--- src/rtl/id_ex_stage_pkg.sv ---
// Shared types for the MINAv2 ID/EX stage: operand/control records, ALU ops and hazard FSM states.
package id_ex_stage_pkg;

  typedef logic [4:0]  regaddr_t;
  typedef logic [31:0] u32_t;

  typedef enum logic [3:0] {
    ALU_ADD  = 4'd0,
    ALU_SUB  = 4'd1,
    ALU_AND  = 4'd2,
    ALU_OR   = 4'd3,
    ALU_XOR  = 4'd4,
    ALU_SLL  = 4'd5,
    ALU_SRL  = 4'd6,
    ALU_SRA  = 4'd7,
    ALU_SLT  = 4'd8,
    ALU_SLTU = 4'd9
  } alu_op_e;

  typedef struct packed {
    alu_op_e alu_op;
    logic    mem_rd;
    logic    mem_wr;
    logic    reg_we;
  } ex_ctrl_t;

  localparam ex_ctrl_t EX_CTRL_NOP = '{alu_op: ALU_ADD, mem_rd: 1'b0, mem_wr: 1'b0, reg_we: 1'b0};

  typedef enum logic {HZ_RUN, HZ_LU_WAIT} hz_state_e;

  typedef struct packed {
    logic     valid;
    regaddr_t ra_addr;
    regaddr_t rb_addr;
    regaddr_t rd_addr;
    u32_t     ra_data;
    u32_t     rb_data;
    u32_t     imm;
    ex_ctrl_t ctrl;
  } id_ex_t;

  // rd = 0 and reg_we = 0 keep a bubble from ever forwarding into a live register.
  localparam id_ex_t ID_EX_BUBBLE = '{
    valid: 1'b0, ra_addr: '0, rb_addr: '0, rd_addr: '0,
    ra_data: '0, rb_data: '0, imm: '0, ctrl: EX_CTRL_NOP
  };

endpackage

--- src/rtl/id_ex_stage_load_use_detect.sv ---
// Combinational load-use compare between the instruction in ID/EX and the one in ID.
module load_use_detect
  import id_ex_stage_pkg::*;
(
  input  logic     valid_ex_i,
  input  logic     mem_rd_ex_i,
  input  regaddr_t rd_addr_ex_i,
  input  logic     valid_id_i,
  input  regaddr_t ra_addr_id_i,
  input  regaddr_t rb_addr_id_i,
  output logic     hazard_o
);

  always_comb begin
    hazard_o = valid_ex_i && mem_rd_ex_i && (rd_addr_ex_i != '0) && valid_id_i &&
               ((rd_addr_ex_i == ra_addr_id_i) || (rd_addr_ex_i == rb_addr_id_i));
  end

endmodule

--- src/rtl/id_ex_stage.sv ---
// MINAv2 ID/EX pipeline register with load-use bubble insertion, MEM hold and branch flush.
// Optional perf counters (perf_bubbles, perf_holds) enabled by MINA_ID_EX_PERF_CNT_EN.
module id_ex_stage
  import id_ex_stage_pkg::*;
#(
  parameter int unsigned LOAD_USE_CYCLES = 1
)(
  input  logic     clk,
  input  logic     rst_n,
  input  logic     valid_id,
  input  regaddr_t ra_addr_id,
  input  regaddr_t rb_addr_id,
  input  regaddr_t rd_addr_id,
  input  u32_t     ra_data_id,
  input  u32_t     rb_data_id,
  input  u32_t     imm_id,
  input  ex_ctrl_t ctrl_id,
  input  logic     hold_mem,
  input  logic     flush_ex,
  output logic     valid_id_ex,
  output regaddr_t ra_addr_id_ex,
  output regaddr_t rb_addr_id_ex,
  output regaddr_t rd_addr_id_ex,
  output u32_t     ra_data_id_ex,
  output u32_t     rb_data_id_ex,
  output u32_t     imm_id_ex,
  output ex_ctrl_t ctrl_id_ex,
  output logic     stall_id
`ifdef MINA_ID_EX_PERF_CNT_EN
  ,
  output u32_t     perf_bubbles,
  output u32_t     perf_holds
`endif
);

  id_ex_t     pipe_q, pipe_d;
  hz_state_e  state_q, state_d;
  logic [1:0] cnt_q, cnt_d;
  logic       hazard;
  logic       lu_bubble;

  load_use_detect u_lud (
    .valid_ex_i   (pipe_q.valid),
    .mem_rd_ex_i  (pipe_q.ctrl.mem_rd),
    .rd_addr_ex_i (pipe_q.rd_addr),
    .valid_id_i   (valid_id),
    .ra_addr_id_i (ra_addr_id),
    .rb_addr_id_i (rb_addr_id),
    .hazard_o     (hazard)
  );

  always_comb begin
    stall_id = !flush_ex &&
               (hold_mem || (hazard && state_q == HZ_RUN) || (state_q == HZ_LU_WAIT));
  end

  always_comb begin
    pipe_d    = pipe_q;
    state_d   = state_q;
    cnt_d     = cnt_q;
    lu_bubble = 1'b0;
    if (flush_ex) begin
      pipe_d  = ID_EX_BUBBLE;
      state_d = HZ_RUN;
      cnt_d   = '0;
    end else if (hold_mem) begin
      pipe_d = pipe_q;
    end else if (state_q == HZ_LU_WAIT) begin
      pipe_d    = ID_EX_BUBBLE;
      lu_bubble = 1'b1;
      // Leaving on count 1 makes this edge the last bubble; ID is taken on the next one.
      if (cnt_q == 2'd1) begin
        state_d = HZ_RUN;
        cnt_d   = '0;
      end else begin
        cnt_d = cnt_q - 2'd1;
      end
    end else if (hazard) begin
      pipe_d    = ID_EX_BUBBLE;
      lu_bubble = 1'b1;
      if (LOAD_USE_CYCLES > 1) begin
        cnt_d   = 2'(LOAD_USE_CYCLES - 1);
        state_d = HZ_LU_WAIT;
      end
    end else begin
      pipe_d = '{valid: valid_id, ra_addr: ra_addr_id, rb_addr: rb_addr_id,
                 rd_addr: rd_addr_id, ra_data: ra_data_id, rb_data: rb_data_id,
                 imm: imm_id, ctrl: ctrl_id};
    end
  end

  always_ff @(posedge clk or negedge rst_n) begin
    if (!rst_n) begin
      pipe_q  <= ID_EX_BUBBLE;
      state_q <= HZ_RUN;
      cnt_q   <= '0;
    end else begin
      pipe_q  <= pipe_d;
      state_q <= state_d;
      cnt_q   <= cnt_d;
    end
  end

  assign valid_id_ex   = pipe_q.valid;
  assign ra_addr_id_ex = pipe_q.ra_addr;
  assign rb_addr_id_ex = pipe_q.rb_addr;
  assign rd_addr_id_ex = pipe_q.rd_addr;
  assign ra_data_id_ex = pipe_q.ra_data;
  assign rb_data_id_ex = pipe_q.rb_data;
  assign imm_id_ex     = pipe_q.imm;
  assign ctrl_id_ex    = pipe_q.ctrl;

`ifdef MINA_ID_EX_PERF_CNT_EN
  u32_t perf_bubbles_q, perf_holds_q;

  always_ff @(posedge clk or negedge rst_n) begin
    if (!rst_n) begin
      perf_bubbles_q <= '0;
      perf_holds_q   <= '0;
    end else begin
      if (lu_bubble) perf_bubbles_q <= perf_bubbles_q + 32'd1;
      if (hold_mem && !flush_ex) perf_holds_q <= perf_holds_q + 32'd1;
    end
  end

  assign perf_bubbles = perf_bubbles_q;
  assign perf_holds   = perf_holds_q;
`endif

endmodule

--- config.mk ---
export PLATFORM = asap7
export DESIGN_NAME = id_ex_stage
export DESIGN_NICKNAME = d
export VERILOG_FILES = /design/src/rtl/id_ex_stage_pkg.sv /design/src/rtl/id_ex_stage_load_use_detect.sv /design/src/rtl/id_ex_stage.sv
export SDC_FILE = /design/constraint.sdc
export NUM_CORES = 1
export LEC_CHECK = 0
export BUFFER_PORTS_ARGS = -buffer_cell BUFx4_ASAP7_75t_R
export CAP_MARGIN = 20
export CELL_PAD_IN_SITES_DETAIL_PLACEMENT = 0
export CELL_PAD_IN_SITES_GLOBAL_PLACEMENT = 1
export CORE_MARGIN = 2
export CORE_UTILIZATION = 43
export CORNER = WC
export DETAILED_ROUTE_END_ITERATION = 12
export PLACE_DENSITY_LB_ADDON = 0.1
export SETUP_SLACK_MARGIN = 40.0
export SLEW_MARGIN = 20
export SYNTH_ARGS = -nofsm -noshare
export SYNTH_HDL_FRONTEND = slang
export SYNTH_SLANG_ARGS = --single-unit
--- constraint.sdc ---
# times in ps, capacitances in fF
create_clock -name clk -period 1140 [get_ports clk]
set_clock_uncertainty 15 [all_clocks]
set_input_delay 114 -clock clk [delete_from_list [all_inputs] [get_ports clk]]
set_output_delay 114 -clock clk [all_outputs]
set_load 5 [all_outputs]
==> summary by stage <==
Clock network
The number of buffers inserted during clock tree synthesis is 17. The clock latency of the later-clocked register in the worst-skew pair is ~120 ps. The CTS tree is done. In this run the deepest clock path goes through 2 buffers. Clock tree synthesis found a total of ~120 sinks.

The post-cts repair resize count is 0. The register clock-pin slew on the reported worst setup and hold paths is approximately 21 ps. The deepest level of the CTS H-tree is 4. The number of setup buffers added after CTS is 0. The root buffer cell chosen for the clock tree is BUFx4.

Logic synthesis
Counting flops and latches in the post-synthesis netlist gives between 100 and 150. Of the post-synthesis cell area, the dominant cell type holds 0.5503. The fraction of the mapped netlist area in compound gates is 0.1705. Ranked by total cell area, the synthesized netlist is headed by DFFASRHQNx1 (55%), AO32x1 (17%), BUFx3 (10%). The adder and majority cell fraction of the synthesized area is 0. After synthesis, the largest family of logic cells by area is buffers and inverters. A synthesized cell averages 0.1528 sq um. The largest total area in the synthesized netlist belongs to DFFASRHQNx1. Of the total synthesized cell area, the portion taken by AND, OR, NAND and NOR gates is 0.01353. Synthesis produced a netlist whose cell count is between 500 and 600. The predominant post-synthesis flop cell is DFFASRHQNx1. For this run, asynchronously set or reset flops after synthesis account for 1.000. In the post-synthesis netlist, the cell with the most instances is INVx1. After synthesis, the netlist uses 19 different library cells.

Of the synthesized area, sequential elements account for 0.5503. Of the total synthesized cell area, the portion taken by XOR and XNOR cells is 0.02099. By count the netlist is led by INVx1 (123), DFFASRHQNx1 (122), AO32x1 (119), BUFx3 (100), BUFx2 (48). The cell area after technology mapping is roughly 84 sq um.

The yosys synthesis warning count is 1.

Detailed routing
The post-detailed-routing wire length is 2133 um. The detailed router finished its first iteration with around 200 violations. The number of vias per cell after detailed routing is ~6.5. Before antenna repair, the detailed router went through 4 iterations. The remaining antenna violation count after routing is 0.

Summing over every cut layer, the via total after detailed routing is between 5000 and 6000. The number of design rule violations left after detail routing is 0. Dividing the detail-routed wire length by the instance count gives between 2 and 2.5 um.

Setup path
STA puts the critical path data required time at around 1000 ps. The worst stage delay on the critical path is 107 ps. The endpoint type of the worst setup path is a primary output.

The type of the worst setup path is register to primary output. The critical path starts at rd_addr_id_ex[1]$_DFFE_PN0P_. For the worst flop-to-flop path, the logic depth is 5.

STA classifies the critical path startpoint as a register. Traced cell by cell, the critical path runs through XNOR2x2 > OR5x1 > AO21x2 > AOI21x1 > BUFx4. The highest-delay cell along the critical path is DFFASRHQNx1.

The launch point of the worst reg-to-reg path is rd_addr_id_ex[1]$_DFFE_PN0P_. Of all nets on the critical path, the largest fanout is 4. The data arrival time of the worst path is ~480 ps.

Pwr
The switching fraction of total power is 0.2837. The proportion of power drawn by the clock network is 0.468. The total chip power is around 0.23 mW. For this design the static power due to leakage is roughly 1200 nW. The internal power component is 0.1641 mW. Of the total power, combinational logic draws 0.213. For this design the ratio of total power to cell area is about 2100 nW/um^2. The power spent charging and discharging nets is about 0.065 mW. Across the VDD grid, the largest voltage drop is between 700 and 800 uV.

The sequential power share is 0.320.

STA
The number of slew-limit violations in the final report is 0. Setup violations remaining at the end of the flow were counted as 0. The setup TNS after final layout is 0 ps. The minimum hold slack is between 15 and 20 ps.

At the pin with the least slew margin, the transition time is about 270 ps. The worst relative slew slack is 0.1423. Setup repair after global routing left no endpoint under its margin. The final hold violation count is 0.

Of the available clock period, the critical path in the final layout requires 0.5320. The final critical path time including I/O delays and setup is between 600 and 700 ps. The timing-limited maximum frequency is about 1.6 GHz.

Die
Row generation in the floorplan step produced 51 rows. The region available for standard cell placement spans roughly 190 sq um. From left edge to right edge, the die measures between 15 and 20 um.

In this run the vertical extent of the chip is between 15 and 20 um. For this configuration, the core starts out at a cell density of 0.4398. The die covers 323.2 sq um. The boundary pin count is ~240.

Run status
The flow ran to the end, and the final reports show no timing, DRC or antenna violations.

Layout
The number of standard cells in the final layout excluding fillers is ~900. The total number of nets in the final design is 906. The relative area change from synthesis to final layout is 29.29%. The share of cells above drive strength 1 is 0.3748. The number of inserted diodes is 0. The number of fill cells in the layout is 1040.

Place
Port buffering added around 240 buffers. Once detailed placement completed, the half-perimeter wirelength came to between 1500 and 2000 um. After detailed placement, the design holds a cell count of 862.

At the end of routability-driven placement, the weighted congestion stood at between 0.5 and 0.6.

Worst hold path
The worst hold-check path type is input pin to async pin.

Job
Max-cap violations in this run came to 0.

Global routing
The via count of the first global-routing pass is ~5600. For this run, the total global-route usage over all layers was measured as 0.07902. The total overflow left after global routing is 0.

The pin count of the biggest net entering global routing is 120. The first-pass GRT wire length is ~3200 um.
-- power by group through the flow --
stage / clock network, mW / logic [mW] / registers (mW)
floorplan: 0 / 0.0332 / 0.0750
global placement: 0 / 0.0484 / 0.0752
detailed placement: 0 / 0.0488 / 0.0752
CTS: 0.110 / 0.0490 / 0.0739
global route: 0.113 / 0.0514 / 0.0741
finish: 0.108 / 0.0491 / 0.0738
-- per-layer routing --
layer  wire, um  vias to the layer above  part of all wire  GRT usage
M1            -                     2097                 -          -
M2          644                     3101              0.30     0.1450
M3          926                      453              0.43     0.1402
M4          319                      171              0.15    0.05658
M5          242                        0              0.11    0.05388
M6            0                        0                 0          0
M7            0                        -                 0          0
-- sequential cells by signal, summed over array words and instances, names as in the netlist --
name and count:
valid_id_ex 1, rb_data_id_ex 32, imm_id_ex 32, ra_addr_id_ex 5
cnt_q 2, state_q 1, rb_addr_id_ex 5, ctrl_id_ex 7
rd_addr_id_ex 5, ra_data_id_ex 32
-- critical path, delay by kind of cell, from the launching register on --
family | cells | cell delay, ps
buffers and inverters | 1 | 45
AOI/OAI and AO/OA | 2 | 65
and+or+nand+nor | 1 | 72
xor gates and xnor gates | 1 | 66
DFF | 1 | 107
-- through the flow --
stage	util	worst slack [ps]	instance area (sq um)
after floorplan	-	639.8	89.33
after global placement	0.5354	534.1	102.3
after detailed placement	0.5370	564.0	102.6
after CTS	0.5648	526.9	107.9
after global routing	0.5686	513.3	108.7
final	0.5686	533.5	108.7
-- kinds of logic (layout without fill, tap and decap cells) --
| group | after synthesis | count (layout) |
|---|---|---|
| AOI/OAI and AO/OA | 123 | 123 |
| buffers and inverters | 282 | 406 |
| xor gates and xnor gates | 11 | 11 |
| and+or+nand+nor | 11 | 11 |
| other | 1 | 122 |
| DFF | 122 | 122 |
-- worst paths after layout --
path | end | slack, ps
hold / removal | rb_data_id_ex[12]$_DFFE_PN0P_ | 19
max in group asynchronous | rb_data_id_ex[20]$_DFFE_PN0P_ | 870
setup / recovery | stall_id | 533
setup reg to reg | ctrl_id_ex[0]$_DFFE_PN0P_ | 599
hold reg to reg | rb_data_id_ex[13]$_DFFE_PN0P_ | 84
min in group clk | ra_data_id_ex[18]$_DFFE_PN0P_ | 22
-- repair_timing --
| action | CTS | global route |
|---|---|---|
| hold endpoints to repair | 1 | 3 |
| setup endpoints to repair | 0 | 0 |
| hold buffers | 1 | 1 |
-- placed cells by master, fill, tap and decap left out, drive strengths merged --
master / count
TIEHI: 122
AO32: 119
OR4: 1
OR3: 1
AND3: 2
XOR2: 1
INV: 127
AND5: 1
AND2: 3
OAI21: 1
OR5: 2
NOR3: 1
DFFASRHQN: 122
XNOR2: 10
AO21: 1
BUF: 279
AOI21: 2
-- area by class of cell --
| type | instances | area [sq um] | share of cell area |
|---|---|---|---|
| repair buffers | 252 | 26.24 | 0.2415 |
| multi-input cells | 145 | 17.23 | 0.1586 |
| clock inverters | 4 | 0.3062 | 0.002818 |
| flip-flops and latches | 122 | 46.25 | 0.4257 |
| tie cells | 122 | 5.336 | 0.04911 |
| well taps | 102 | 2.974 | 0.02738 |
| clock buffers | 27 | 4.928 | 0.04536 |
| inverters | 123 | 5.380 | 0.04952 |
(Power assumes the default switching activity.)
